### src/rtl/fp_divider_seq.sv
// Iterative IEEE-754 single-precision divider (q = a / b): one restoring quotient
// bit per cycle, round-to-nearest-even, flush-to-zero, valid/ready handshakes.
module fp_divider_seq #(
  parameter int                   EXP_W = 8,
  parameter int                   MAN_W = 23,
  parameter logic [EXP_W+MAN_W:0] QNAN  = 32'h7FC00000
) (
  input  logic                   clk,
  input  logic                   rst_n,
  input  logic                   in_valid,
  output logic                   in_ready,
  input  logic [EXP_W+MAN_W:0]   a,
  input  logic [EXP_W+MAN_W:0]   b,
  output logic                   out_valid,
  input  logic                   out_ready,
  output logic [EXP_W+MAN_W:0]   q,
  output logic                   U,
  output logic                   O,
  output logic                   N,
  output logic                   Z
);

  localparam int W     = EXP_W + MAN_W + 1;
  localparam int BIAS  = 2**(EXP_W-1) - 1;
  localparam int SIG_W = MAN_W + 1;
  localparam int QUO_W = MAN_W + 3;
  localparam int EW    = EXP_W + 2;
  localparam int CNT_W = $clog2(QUO_W);
  localparam logic [EXP_W-1:0] EXP_ONES = '1;

  typedef enum logic [2:0] {S_IDLE, S_UNPACK, S_DIVIDE, S_ROUND, S_DONE} state_t;

  state_t           r_state, w_next_state;
  logic [W-1:0]     r_a, r_b, r_q;
  logic             r_sign, r_out_valid;
  logic             r_u, r_o, r_n, r_z;
  logic [EW-1:0]    r_exp;
  logic [SIG_W-1:0] r_div;
  logic [SIG_W:0]   r_rem;
  logic [QUO_W-1:0] r_quo;
  logic [CNT_W-1:0] r_cnt;

  // Operand classification (denormals count as zero)
  logic [EXP_W-1:0] w_a_exp, w_b_exp;
  logic [MAN_W-1:0] w_a_man, w_b_man;
  logic w_a_zero, w_b_zero, w_a_inf, w_b_inf, w_a_nan, w_b_nan, w_special, w_sign;
  logic [EW-1:0]    w_e_unpack;

  assign w_a_exp   = r_a[MAN_W +: EXP_W];
  assign w_b_exp   = r_b[MAN_W +: EXP_W];
  assign w_a_man   = r_a[MAN_W-1:0];
  assign w_b_man   = r_b[MAN_W-1:0];
  assign w_sign    = r_a[W-1] ^ r_b[W-1];
  assign w_a_zero  = (w_a_exp == '0);
  assign w_b_zero  = (w_b_exp == '0);
  assign w_a_inf   = (w_a_exp == EXP_ONES) && (w_a_man == '0);
  assign w_b_inf   = (w_b_exp == EXP_ONES) && (w_b_man == '0);
  assign w_a_nan   = (w_a_exp == EXP_ONES) && (w_a_man != '0);
  assign w_b_nan   = (w_b_exp == EXP_ONES) && (w_b_man != '0);
  assign w_special = w_a_zero | w_b_zero | w_a_inf | w_b_inf | w_a_nan | w_b_nan;
  assign w_e_unpack = EW'(w_a_exp) - EW'(w_b_exp) + EW'(BIAS);

  logic [W-1:0] w_spec_q;
  logic         w_spec_n, w_spec_z;

  // NOTE: every always_comb output gets a default first so no path infers a latch.
  always_comb begin
    w_spec_q = {w_sign, {(W-1){1'b0}}};
    w_spec_n = 1'b0;
    w_spec_z = 1'b0;
    if (w_a_nan || w_b_nan || (w_a_zero && w_b_zero) || (w_a_inf && w_b_inf)) begin
      w_spec_q = QNAN;
      w_spec_n = 1'b1;
    end else if (w_a_inf) begin
      w_spec_q = {w_sign, EXP_ONES, {MAN_W{1'b0}}};
    end else if (w_b_zero) begin
      w_spec_q = {w_sign, EXP_ONES, {MAN_W{1'b0}}};
      w_spec_z = 1'b1;
    end
  end

  // Restoring division step
  logic             w_ge;
  logic [SIG_W:0]   w_rem_sub, w_rem_next;
  assign w_ge       = (r_rem >= {1'b0, r_div});
  assign w_rem_sub  = w_ge ? (r_rem - {1'b0, r_div}) : r_rem;
  assign w_rem_next = w_rem_sub << 1;

  // Normalise, round to nearest even, range check
  logic [MAN_W-1:0] w_frac_pre, w_frac;
  logic             w_guard, w_sticky, w_round_up, w_carry, w_ovf, w_unf;
  logic [EW-1:0]    w_e_norm, w_e_fin;
  logic [W-1:0]     w_rnd_q;

  always_comb begin
    w_frac_pre = r_quo[QUO_W-2 -: MAN_W];
    w_guard    = r_quo[1];
    w_sticky   = r_quo[0] | (|r_rem);
    w_e_norm   = r_exp;
    if (!r_quo[QUO_W-1]) begin
      w_frac_pre = r_quo[QUO_W-3 -: MAN_W];
      w_guard    = r_quo[0];
      w_sticky   = |r_rem;
      w_e_norm   = r_exp - EW'(1);
    end
    w_round_up          = w_guard & (w_sticky | w_frac_pre[0]);
    {w_carry, w_frac}   = {1'b0, w_frac_pre} + (MAN_W+1)'(w_round_up);
    w_e_fin             = w_carry ? (w_e_norm + EW'(1)) : w_e_norm;
    w_ovf   = !w_e_fin[EW-1] && (w_e_fin >= EW'(2**EXP_W - 1));
    w_unf   = w_e_fin[EW-1] || (w_e_fin == '0);
    w_rnd_q = {r_sign, w_e_fin[EXP_W-1:0], w_frac};
    if (w_ovf)      w_rnd_q = {r_sign, EXP_ONES, {MAN_W{1'b0}}};
    else if (w_unf) w_rnd_q = {r_sign, {(W-1){1'b0}}};
  end

  // NOTE: sequential state uses non-blocking assignments so every register samples pre-edge values.
  always_ff @(posedge clk or negedge rst_n) begin
    if (!rst_n) r_state <= S_IDLE;
    else        r_state <= w_next_state;
  end

  always_comb begin
    w_next_state = r_state;
    in_ready     = 1'b0;
    case (r_state)
      S_IDLE: begin
        in_ready = 1'b1;
        if (in_valid) w_next_state = S_UNPACK;
      end
      S_UNPACK: w_next_state = w_special ? S_DONE : S_DIVIDE;
      S_DIVIDE: if (r_cnt == CNT_W'(QUO_W-1)) w_next_state = S_ROUND;
      S_ROUND:  w_next_state = S_DONE;
      S_DONE:   if (r_out_valid && out_ready) w_next_state = S_IDLE;
      default:  w_next_state = S_IDLE;
    endcase
  end

  // NOTE: iteration registers are reset as well, so an aborted op leaves no partial state behind.
  always_ff @(posedge clk or negedge rst_n) begin
    if (!rst_n) begin
      r_a <= '0; r_b <= '0; r_q <= '0; r_sign <= 1'b0; r_out_valid <= 1'b0;
      r_u <= 1'b0; r_o <= 1'b0; r_n <= 1'b0; r_z <= 1'b0;
      r_exp <= '0; r_div <= '0; r_rem <= '0; r_quo <= '0; r_cnt <= '0;
    end else begin
      case (r_state)
        S_IDLE: if (in_valid) begin
          r_a <= a;
          r_b <= b;
        end
        S_UNPACK: begin
          r_sign <= w_sign;
          if (w_special) begin
            r_q <= w_spec_q;
            r_u <= 1'b0; r_o <= 1'b0; r_n <= w_spec_n; r_z <= w_spec_z;
          end else begin
            r_div <= {1'b1, w_b_man};
            r_rem <= {2'b01, w_a_man};
            r_quo <= '0;
            r_exp <= w_e_unpack;
            r_cnt <= '0;
          end
        end
        S_DIVIDE: begin
          r_rem <= w_rem_next;
          r_quo <= {r_quo[QUO_W-2:0], w_ge};
          r_cnt <= r_cnt + CNT_W'(1);
        end
        S_ROUND: begin
          r_q <= w_rnd_q;
          r_u <= w_unf; r_o <= w_ovf; r_n <= 1'b0; r_z <= 1'b0;
        end
        S_DONE: begin
          // Result registered on DONE entry; out_valid follows one cycle later
          if (!r_out_valid)    r_out_valid <= 1'b1;
          else if (out_ready)  r_out_valid <= 1'b0;
        end
        default: ;
      endcase
    end
  end

  assign out_valid = r_out_valid;
  assign q         = r_q;
  assign U         = r_u;
  assign O         = r_o;
  assign N         = r_n;
  assign Z         = r_z;

endmodule

### config.mk
export PLATFORM = ihp-sg13g2
export DESIGN_NAME = fp_divider_seq
export DESIGN_NICKNAME = d
export VERILOG_FILES = /design/src/rtl/fp_divider_seq.sv
export SDC_FILE = /design/constraint.sdc
export NUM_CORES = 1
export LEC_CHECK = 0
export BUFFER_PORTS_ARGS = -buffer_cell sg13g2_buf_2
export CELL_PAD_IN_SITES_DETAIL_PLACEMENT = 1
export CELL_PAD_IN_SITES_GLOBAL_PLACEMENT = 2
export CORE_ASPECT_RATIO = 0.9
export CORE_UTILIZATION = 41
export CTS_CLUSTER_DIAMETER = 150
export DETAILED_ROUTE_END_ITERATION = 7
export GPL_ROUTABILITY_DRIVEN = 1
export MAX_ROUTING_LAYER = Metal4
export PLACE_DENSITY = 0.84
export REMOVE_ABC_BUFFERS = 1
export SLEW_MARGIN = 30
export SYNTH_ARGS = -nofsm -noshare
export SYNTH_HDL_FRONTEND = slang
export SYNTH_SLANG_ARGS = --single-unit
### constraint.sdc
create_clock -name clk -period 3 [get_ports clk]
set_input_delay 0 -clock clk [delete_from_list [all_inputs] [get_ports clk]]
set_output_delay 0 -clock clk [all_outputs]
set_load 0.01 [all_outputs]
Word level (Yosys, flattened, before mapping)

Cells that the tools add are included.

Register bits after elaboration: 195
Input port bits: 68
Output and inout bits: 38
Logic and storage cells: 113

$add $sub $neg: 7
Magnitude comparators: 2
Equal/unequal tests: 12
Muxes and demuxes: 38
Bitwise operators: 10
Reduce and logical (&&, ||, !) cells: 29

Operators with widths:

| cell                  | number |
|---|---|
| $mux 31               | 4 |
| $mux 32               | 2 |
| $pmux 32 s2           | 1 |
| $pmux 26 s2           | 1 |
| $pmux 25 s2           | 1 |
| $logic_not 23->1      | 2 |
| $reduce_bool 23->1    | 2 |
| $mux 26               | 1 |
| $ge 25x24->1          | 1 |
| $mux 25               | 1 |
| $reduce_or 25->1      | 1 |
| $add 23x1->24         | 1 |
| $mux 24               | 1 |
| $sub 24x24->24        | 1 |
| $mux 23               | 1 |
| $mux 10               | 2 |
| $eq 8x8->1 const B    | 2 |
| $logic_not 8->1       | 2 |
| $pmux 3 s5            | 1 |
| $mux 1                | 12 |
| $mux 3                | 4 |
| $add 10x1->10 const B | 1 |
| $add 9x8->10 const B  | 1 |
| $ge 10x8->1 const B   | 1 |
| other kinds (23)      | 51 |

Depth between registers and ports, before layout

Gate-level depths: netlist of run 1.

Word-level depth: 12
Depth in mapped cells: 17
Gate-level depth less buffers: 12

Least setup slack after synthesis of run 1

Ideal clock, no wire load.

Path type: flip-flop to flip-flop
Start: register r_div[0]
End: register r_rem[9]
Data arrival time: 2.078 ns
Slack: 0.801 ns
Stages on the path, launching flop included: 15
Buffers on the path: 2
Clock period less this slack: 2.199 ns
Cells stage by stage: dfrbpq_1 > nor2b_2 > a221oi_1 > a221oi_1 > buf_2 > a21oi_2 > a221oi_1 > a21oi_2 > a21o_1 > a22oi_1 > a221oi_1 > nor3_2 > buf_8 > mux2_1 > nor2_1

Longest elaborated chain between the ends: 3
Elaborated cells between the ends (all ways): 4

RTL lines:

| item                                                  | RTL line | RTL |
|---|---|---|
| start, declared                                       | 38       | `logic [SIG_W-1:0] r_div;` |
| start signal, assigned                                | 156      | `r_div <= {1'b1, w_b_man};` |
| $sub 24x24->24 / $ge 25x24->1 (equally long branches) | 86, 85   |  |
| $mux 24 *                                             | 86       | `assign w_rem_sub = w_ge ? (r_rem - {1'b0, r_div}) : r_rem;` |
| $pmux 25 s2 *                                         | 145      | `case (r_state)` |
| end signal, assigned                                  | 157      | `r_rem <= {2'b01, w_a_man};` |
| end signal, assigned                                  | 164      | `r_rem <= w_rem_next;` |
| end, declared                                         | 39       | `logic [SIG_W:0] r_rem;` |

Every way passes the cells marked *; elsewhere a longest branch is shown, timed or not.
A chain may end at the register's enable or synchronous reset.

Final worst setup path of run 1

Start: register r_rem[4]
End: register r_rem[9]

Longest elaborated chain between the ends: 3
Elaborated cells between the ends (all ways): 4

RTL lines:

| item                                                  | RTL line |
|---|---|
| $sub 24x24->24 / $ge 25x24->1 (equally long branches) | 86, 85 |
| $mux 24 *                                             | 86 |
| $pmux 25 s2 *                                         | 145 |

Marked as above.

==> out/results.txt, run 1 <==
Initial DRC count - 416
# DRC - 0
Final wirelength - 45.94 mm
First-pass GRT wire length - 72.94 mm
Clock transition at path regs - 30 ps
Post-synthesis xor/xnor area fraction - 0.05149
Final-report max-slew violation count - 0
Synth Register Bits - 195
Initial core utilization - 0.4135
Routed WL per cell - 29.23 µm
Number of routed nets with antenna violations - 0
Clock Sinks - 195
DR vias/cell - 6.378
Synth unique cells - 34
Failing checks - max-fanout violations
Clk buf depth - 3
Cell leakage power - 1.698 µW
Final min period - 2664 ps
Top-Level Pins - 106
Worst Hold Class - primary input to flop
Vias in the first global route - 10983
Area growth, synth to finish - 16.38%
Tcrit/Tclk final - 0.8881
Die area - 69510 µm²
Rel. slew slack - 0.8187
WP data required - 3250 ps
Largest family of logic cells by synthesized area - simple AND/OR/NAND/NOR gates
Ys flop type - dfrbpq_1
Number of buffers added on ports - 105
Power Dens Cells - 503.5 nW/µm²
Overall Global Routing Usage - 0.1222
Drt first pass iters - 4
RSZ-0062 raised after global routing - false
Final nets - 1639
Die height - 251.9 µm
Most frequent CP cell - a221oi_1
Mux cell area share after synthesis - 0.1186
Routed vias - 10027
Diode count - 0
Die width - 276.0 µm
Worst-path cell chain - nand2b_1 > a221oi_1 > or4_1 > nand3_1 > a221oi_1 > a21oi_2 > a21o_1 > a22oi_1 > a221oi_1 > nor3_2 > buf_1 > buf_1 > mux2_1 > nor2_1
Total global routing overflow - 0
Cells after Synth - 1347
Finished Cell Area - 24940 µm²
H-Tree Depth - 5
Slowest stage cell, crit path - a221oi_1
CP Max Fanout - 6
Finished Core Util - 0.4812
Setup-failing EPs final - 0
Ys Warns - 1
Startpoint Class - flop
CTS root buffer - buf_8
Max-fanout violation count - 1
Max-Cap Viols - 0
Num CTS Buffers - 49
CTS tree - built
GP Congestion - 0.6125
Nature of the critical path endpoint - flop
TAP cells - 0
CP max stage delay - 300 ps
Simple logic cell fraction of the synthesized area - 0.2150
Core ar. - 51810 µm²
Final Hold Vio Count - 0
Slew @ Worst Pin - 454.6 ps
Worst-Skew Late Latency - 380 ps
Status - finished with violations
WP data arrival - 2910 ps
Crit Path Class - flop to flop
Clk_skew - 14.57 ps
Synthesized area - 21430 µm²
# rows - 57
Avg Cell Area, Syn - 15.91 µm²
Initial antenna violation count - 0
Maximum clock rate - 0.3753 GHz
Worst-case vdd ir drop - 6.623 mV
Largest net degree at the start of global routing - 17
Dpl hpwl - 34.36 mm
Share of cells above drive strength 1 - 0.1088
Placed Area - 22300 µm²
Sequential share of the synthesized area - 0.4459
Compound-Gate Fraction of Synth Area - 0.1087
-- cell usage after synthesis, drive strengths merged (8+ instances only) --
library cell,n,area share
and2,21,0.0089
nand3,52,0.022
xor2,14,0.0095
nand4,21,0.011
or3,8,0.0047
a221oi,12,0.0081
a21oi,60,0.026
mux2,140,0.12
xnor2,62,0.042
and3,29,0.017
nor4,28,0.015
dfrbpq,195,0.45
inv,66,0.017
nor3,35,0.015
nand2b,53,0.022
nor2b,30,0.013
o21ai,125,0.053
a21o,20,0.012
nor2,98,0.033
a22oi,19,0.0096
buf,118,0.044
nand2,124,0.042
-- cell type report --
class | instances | area (µm²)
Clock buffer | 49 | 1504
Clock inverter | 3 | 16.33
Fill cell | 3458 | 26880
Inverter | 66 | 359.3
Multi-Input combinational cell | 968 | 10580
Sequential cell | 195 | 9553
Timing Repair Buffer | 291 | 2923
-- worst paths after layout --
path | from | to | slack, ps | cells after the start
setup / recovery | r_rem[4] | r_rem[9] | 340 | 14
hold / removal | a[2] | r_a[2] | 170 | 3
setup reg to reg | r_rem[4] | r_rem[9] | 340 | 14
hold reg to reg | q[21] | q[21] | 280 | 2
max in group asynchronous | rst_n | q[30] | 1690 | 6
min in group asynchronous | rst_n | r_a[5] | 280 | 2
-- kinds of logic (layout without fill, tap and decap cells) --
family | Yosys count | after routing
flip-flops | 195 | 195
AND/OR/NAND/NOR | 516 | 516
AO/OA/AOI/OAI | 236 | 236
multiplexers | 140 | 140
XOR/XNOR | 76 | 76
buffers and inverters | 184 | 409
-- critical path, delay by kind of cell, from the launching register on --
| kind | cells | cell delay, ps |
|---|---|---|
| AOI/OAI and AO/OA | 6 | 1160 |
| DFF | 1 | 230 |
| buffers and inverters | 2 | 360 |
| muxes | 1 | 210 |
| and+or+nand+nor | 5 | 590 |
-- per-stage QoR --
stage	worst slack [ps]	std cells	TNS [ps]	total power (µW)	hold slack [ps]
6_report	335.8	1572	0	12550	167.9
5_1_grt	39.03	1572	0	13290	122.3
4_1_cts	221.0	1570	0	12550	120.7
3_5_place_dp	287.3	1451	0	10060	193.7
3_3_place_gp	403.7	1451	0	9918	191.9
2_1_floorplan	-993.3	1229	-28480	8851	97.01
-- cells in the final DEF, fill, tap and decap left out, drive strengths merged, types with 20 or more instances in the layout --
cell type	instances
nand3	52
and3	29
dlygate4sd3	67
nand2b	53
nand2	124
dfrbpq	195
nor2	98
buf	273
mux2	140
xnor2	62
a21o	20
nor3	35
nand4	21
inv	69
o21ai	125
and2	21
nor4	28
a21oi	60
nor2b	30
-- per-layer routing --
metal	track usage	part of all wire	wire length (µm)	vias up
Metal5	-	0	0	-
Metal4	0.0003818	0.013	578	0
Metal3	0.1412	0.45	20690	101
Metal2	0.2190	0.54	24670	4715
Metal1	-	-	-	5211
-- timing repair --
| action | CTS | global route |
|---|---|---|
| hold buffers | 67 | 0 |
| hold endpoints to repair | 69 | 0 |
| gates resized for setup | 0 | 0 |
| setup buffers | 0 | 2 |
| endpoints found under the setup margin | 0 | 3 |
-- registers in the layout (all words and copies together), names as in the netlist --
name and cells:
N 1, O 1, U 1, Z 1, out_valid 1, q 32, r_a 32, r_b 32
r_cnt 5, r_div 24, r_exp 10, r_quo 26, r_rem 25, r_sign 1, r_state 3
-- where the power goes --
group | switching (µW) | internal (µW)
Clock | 826 | 1590
Sequential | 784 | 4910
Combinational | 2260 | 2180
Power figures use the tool's default switching activity.
==> inputs of run 2 (changes only) <==
--- a/config.mk
+++ b/config.mk
@@ -9,13 +9,13 @@
 export CELL_PAD_IN_SITES_DETAIL_PLACEMENT = 1
 export CELL_PAD_IN_SITES_GLOBAL_PLACEMENT = 2
 export CORE_ASPECT_RATIO = 0.9
+export CORE_MARGIN = 20
 export CORE_UTILIZATION = 41
 export CTS_CLUSTER_DIAMETER = 150
 export DETAILED_ROUTE_END_ITERATION = 7
 export GPL_ROUTABILITY_DRIVEN = 1
 export MAX_ROUTING_LAYER = Metal4
 export PLACE_DENSITY = 0.84
-export REMOVE_ABC_BUFFERS = 1
 export SLEW_MARGIN = 30
 export SYNTH_ARGS = -nofsm -noshare
 export SYNTH_HDL_FRONTEND = slang
==> run 2 against run 1 <==
  * The run still ends with max-fanout violations unresolved
  * Total power down 0.10%
  * Cell count up 0.13%
  * First-iteration DRC count down 19%
  * Clock skew down 8.3 ps
  * Via count up 0.11%
  * Non-clock buffer count up 2
  * Fmax down 3.7%
  * Combinational power about the same
  * Core utilization up 0.91 points
  * Die area up 3.8%
  * Clock-buffer cell count unchanged
  * Register-to-register slack worse by 100 ps
  * Largest cell class unchanged
  * Largest power group unchanged
==> out/results.txt, run 2 (synthesis gave the netlist of run 1 again) <==
Total global routing overflow - 0
Initial DRC count - 338
Placed Area - 22360 µm²
Num CTS Buffers - 49
Maximum clock rate - 0.3616 GHz
Vias in the first global route - 10857
Multi-input gate area in the final layout - 10580 µm²
FF+latch area - 9553 µm²
Most common cell after layout, fill and taps aside - dfrbpq_1
Rel. slew slack - 0.8357
Final-report max-slew violation count - 0
Worst-Skew Late Latency - 380 ps
First-pass GRT wire length - 74.38 mm
Reg2Reg Setup Slack - 230 ps
Cells after DPL - 1456
Top-Level Pins - 106
Area growth, synth to finish - 16.50%
Worst-path cell chain - nor2b_2 > a221oi_1 > a221oi_1 > a21oi_2 > a221oi_1 > a21oi_2 > a21o_1 > a22oi_1 > a221oi_1 > nor3_2 > buf_1 > buf_8 > mux2_1 > nor2_1
Reg-to-reg endpoint - r_rem[18]
Worst Hold Class - primary input to asynchronous set/reset pin
R2r worst-path depth - 14
Cts-stage hold buffer count - 66
Clk_skew - 6.266 ps
WP data arrival - 3020 ps
Clock Sinks - 195
DR vias/cell - 6.377
Max-fanout violation count - 1
CP max stage delay - 380 ps
TAP cells - 0
Initial core utilization - 0.4209
Initial antenna violation count - 0
Drt first pass iters - 4
Worst-case vdd ir drop - 7.710 mV
GP Congestion - 0.6524
Status - finished with violations
Share of cells above drive strength 1 - 0.1093
Final non-filler cell total - 1574
Crit Path Class - flop to flop
Hold_ws - 86.54 ps
Most frequent CP cell - a221oi_1
CTS root buffer - buf_8
Cell leakage power - 1.641 µW
Final wirelength - 47.06 mm
Diode count - 0
Die width - 281.0 µm
Die height - 256.9 µm
Startpoint Class - flop
Setup_tns - 0 ps
Slowest stage cell, crit path - a221oi_1
Pwr Total - 12540 µW
Final min period - 2766 ps
Power Dens Cells - 502.4 nW/µm²
CTS tree - built
Final Hold Vio Count - 0
Postcts setup bufs - 0
Failing checks - max-fanout violations
Commonest non-fill, non-tap cells in the layout - 195 x dfrbpq_1, 140 x mux2_1, 125 x o21ai_1
Largest net degree at the start of global routing - 17
WP data required - 3250 ps
RSZ-0062 raised after global routing - false
Number of routed nets with antenna violations - 0
Overall Global Routing Usage - 0.1192
Clk buf depth - 3
Dpl hpwl - 35.37 mm
Final nets - 1641
# rows - 56
Core ar. - 50900 µm²
Routed WL per cell - 29.90 µm
Setup-failing EPs final - 0
Worst r2r src - r_div[0]
Routed vias - 10038
# DRC - 0
H-Tree Depth - 5
Post-CTS Resized - 0
Syn Nets - 1415
Nature of the critical path endpoint - flop
FILL cells - 3390
Slew @ Worst Pin - 412.1 ps
Clock transition at path regs - 30 ps
Number of buffers added on ports - 105
Tcrit/Tclk final - 0.9220
Max-Cap Viols - 0
Finished Cell Area - 24960 µm²
Die area - 72170 µm²
CP Max Fanout - 8
run 2: cell types whose count changed in the layout (fill, tap and decap cells not counted):
cell           before  now
buf_1             112  114
buf_2             112  111
buf_4               0    1
buf_8              33   34
dlygate4sd3_1      67   66
run 2: worst max-delay path, delay by kind of cell (launching register included):
| family | cells | cell delay, ps |
|---|---|---|
| flip-flops | 1 | 210 |
| buffers and inverters | 2 | 310 |
| multiplexers | 1 | 160 |
| AO/OA/AOI/OAI | 8 | 1530 |
| AND/OR/NAND/NOR | 3 | 430 |
run 2: metrics by stage:
stage                     setup slack, ps  utilization
after detailed placement            269.3       0.4393
after floorplan                     800.5            -
after global routing                87.94       0.4904
after global placement              412.9       0.4393
after CTS                           240.5       0.4904
final                               234.1       0.4904
run 2: area by class of cell:
type,instances,area share
clock buffer,49,0.06026
multi-input combinational,968,0.4238
timing repair buffer,293,0.1182
sequential,195,0.3827
clock inverter,3,0.0006542
inverter,66,0.01439
run 2: power by group:
part / switching, µW / total, µW / internal (µW)
Sequential: 781 / 5690 / 4910
Clock: 836 / 2420 / 1590
Combinational: 2220 / 4420 / 2200
Total: 3840 / 12500 / 8700
run 2: layer usage:
metal   vias up  GRT usage  wire (µm)
Metal1     5209          -          -
Metal2     4701     0.2099      24870
Metal3      128     0.1402      21390
Metal4        0  0.0009085        807
Metal5        -          -          0
run 2: how the worst max path moves through the flow:
stage                     end  slack (ps)  cells after the start      from
CTS                 r_rem[22]         240                     14  r_div[0]
global placement    r_rem[16]         410                     14  r_div[0]
detailed placement  r_rem[18]         270                     14  r_div[0]
finish              r_rem[18]         230                     14  r_div[0]
global route        r_rem[17]          90                     14  r_div[0]
floorplan            r_rem[9]         800                     14  r_div[0]
==> inputs of run 3 (changes only) <==
--- a/config.mk
+++ b/config.mk
@@ -5,14 +5,14 @@
 export SDC_FILE = /design/constraint.sdc
 export NUM_CORES = 1
 export LEC_CHECK = 0
-export BUFFER_PORTS_ARGS = -buffer_cell sg13g2_buf_2
 export CELL_PAD_IN_SITES_DETAIL_PLACEMENT = 1
 export CELL_PAD_IN_SITES_GLOBAL_PLACEMENT = 2
 export CORE_ASPECT_RATIO = 0.9
 export CORE_MARGIN = 20
-export CORE_UTILIZATION = 41
+export CORE_UTILIZATION = 43
 export CTS_CLUSTER_DIAMETER = 150
 export DETAILED_ROUTE_END_ITERATION = 7
+export DONT_BUFFER_PORTS = 1
 export GPL_ROUTABILITY_DRIVEN = 1
 export MAX_ROUTING_LAYER = Metal4
 export PLACE_DENSITY = 0.84
==> run 3 against run 2 <==
  * The run ends with negative hold slack, max-fanout violations unresolved
  * Hold slack got worse by 290 ps
  * Clock skew about the same
  * Sequential share of layout area increased by 1.6 points
  * Clock power about the same
  * Setup slack improved by 26 ps
  * Final area decreased by 4.0%
  * Cell count decreased by 7.4%
  * First-iteration DRC count increased by 45%
==> out/results.txt, run 3 (synthesis gave the netlist of run 1 again) <==
First-pass GRT wire length - 71.91 mm
Startpoint Class - flop
Reg2Reg Setup Slack - 260 ps
Routed vias - 9586
Cell leakage power - 1.575 µW
FILL cells - 3214
Number of routed nets with antenna violations - 0
CTS tree - built
Most frequent CP cell - a221oi_1
Nature of the critical path endpoint - flop
Worst-path cell chain - nor2b_2 > a221oi_1 > a221oi_1 > a21oi_2 > a221oi_1 > buf_2 > a21oi_2 > a21o_1 > a22oi_1 > a221oi_1 > nor3_2 > buf_1 > mux2_1 > a221oi_1
Final-report max-slew violation count - 0
Clock transition at path regs - 30 ps
WP data arrival - 2970 ps
Area growth, synth to finish - 11.87%
Dpl hpwl - 32.32 mm
Worst Hold Class - primary input to asynchronous set/reset pin
Setup-failing EPs final - 0
# DRC - 0
Final nets - 1524
Commonest non-fill, non-tap cells in the layout - 195 x dfrbpq_1, 140 x mux2_1, 125 x o21ai_1
# rows - 55
Diode count - 0
Max-Cap Viols - 0
Top-Level Pins - 106
Maximum clock rate - 0.3649 GHz
DR vias/cell - 6.579
Final Hold Vio Count - 113
FF+latch area - 9553 µm²
Syn Nets - 1415
CP Max Fanout - 6
Failing checks - negative hold slack, max-fanout violations
CP max stage delay - 340 ps
Overall Global Routing Usage - 0.1203
Die width - 275.3 µm
CTS root buffer - buf_8
Core ar. - 48800 µm²
Largest delay share family, worst path - compound AO/OA/AOI/OAI gates
Final non-filler cell total - 1457
Vias in the first global route - 10330
Die height - 251.8 µm
H-Tree Depth - 5
Initial core utilization - 0.4391
Drt first pass iters - 5
Max-fanout violation count - 1
TAP cells - 0
Largest net degree at the start of global routing - 117
Number of buffers added on ports - 0
Worst-Skew Late Latency - 380 ps
Routed WL per cell - 31.67 µm
Clk_skew - 6.098 ps
Total global routing overflow - 0
RSZ-0062 raised after global routing - false
Status - finished with violations
Hold_ws - -199.2 ps
GP Congestion - 0.6512
Initial antenna violation count - 0
CP bufs+invs - 2
Post-CTS Resized - 0
Rel. slew slack - 0.7873
Share of cells above drive strength 1 - 0.04393
Die area - 69310 µm²
Setup_tns - 0 ps
Initial DRC count - 491
Tcrit/Tclk final - 0.9134
Power Dens Cells - 518.9 nW/µm²
Clk buf depth - 3
Final min period - 2740 ps
Final wirelength - 46.15 mm
Most common cell after layout, fill and taps aside - dfrbpq_1
Clock Sinks - 195
Worst-case vdd ir drop - 6.121 mV
Crit Path Class - flop to flop
Multi-input gate area in the final layout - 10580 µm²
Cells after DPL - 1313
Slowest stage cell, crit path - a221oi_1
Slew @ Worst Pin - 533.2 ps
WP data required - 3230 ps
Num CTS Buffers - 49
run 3: cell types whose count changed in the layout (fill, tap and decap cells not counted):
cell           delta
buf_8             -1
dlygate4sd3_1     +8
buf_4             -1
buf_2           -106
buf_1            -17
run 3: through the flow:
stage | area (µm²) | hold slack (ps) | setup slack, ps | util | power, µW
global route | 23970 | 36.27 | 48.83 | 0.4912 | 13160
floorplan | 21430 | 97.01 | 800.5 | - | 8937
finish | 23970 | -199.2 | 259.7 | 0.4912 | 12440
global placement | 21100 | 132.1 | 346.0 | 0.4324 | 9732
CTS | 23840 | 33.57 | 182.0 | 0.4885 | 12440
detailed placement | 21110 | 133.2 | 223.0 | 0.4325 | 9861
run 3: worst paths after layout:
path,endpoint,cells after the start,startpoint
setup reg to reg,r_rem[12],14,r_div[0]
hold reg to reg,q[31],2,r_sign
min in group clk,r_a[19],2,a[19]
hold / removal,r_quo[25],0,rst_n
setup / recovery,r_rem[12],14,r_div[0]
max in group asynchronous,q[12],5,rst_n
run 3: where the power goes:
part,internal (µW),switching (µW)
registers,4910,821
clock network,1590,845
logic,2140,2130
run 3: per-layer routing:
metal / vias to the layer above / wire length (µm) / share of wire / GRT usage
Metal1: 4976 / - / - / -
Metal2: 4537 / 24520 / 0.53 / 0.2142
Metal5: - / 0 / 0 / -
Metal3: 73 / 21160 / 0.46 / 0.1406
Metal4: 0 / 459 / 0.0099 / 0
run 3: timing repair:
action,CTS,global route
hold endpoints to repair,147,0
setup buffers,0,4
hold buffers,74,0
endpoints found under the setup margin,0,25
run 3: worst register-to-register path: stages (launching register included):
cell and delay, ps:
dfrbpq_1 210, nor2b_2 160, a221oi_1 130, a221oi_1 340
a21oi_2 130, a221oi_1 180, buf_2 140, a21oi_2 90
a21o_1 150, a22oi_1 90, a221oi_1 160, nor3_2 270
buf_1 240, mux2_1 200, a221oi_1 90
run 3: final cells by class:
class,count,area share
Clock buffer,49,0.06275
Clock inverter,3,0.0006813
Inverter,66,0.01499
Multi-Input combinational cell,968,0.4414
Sequential cell,195,0.3985
Timing Repair Buffer,176,0.08167
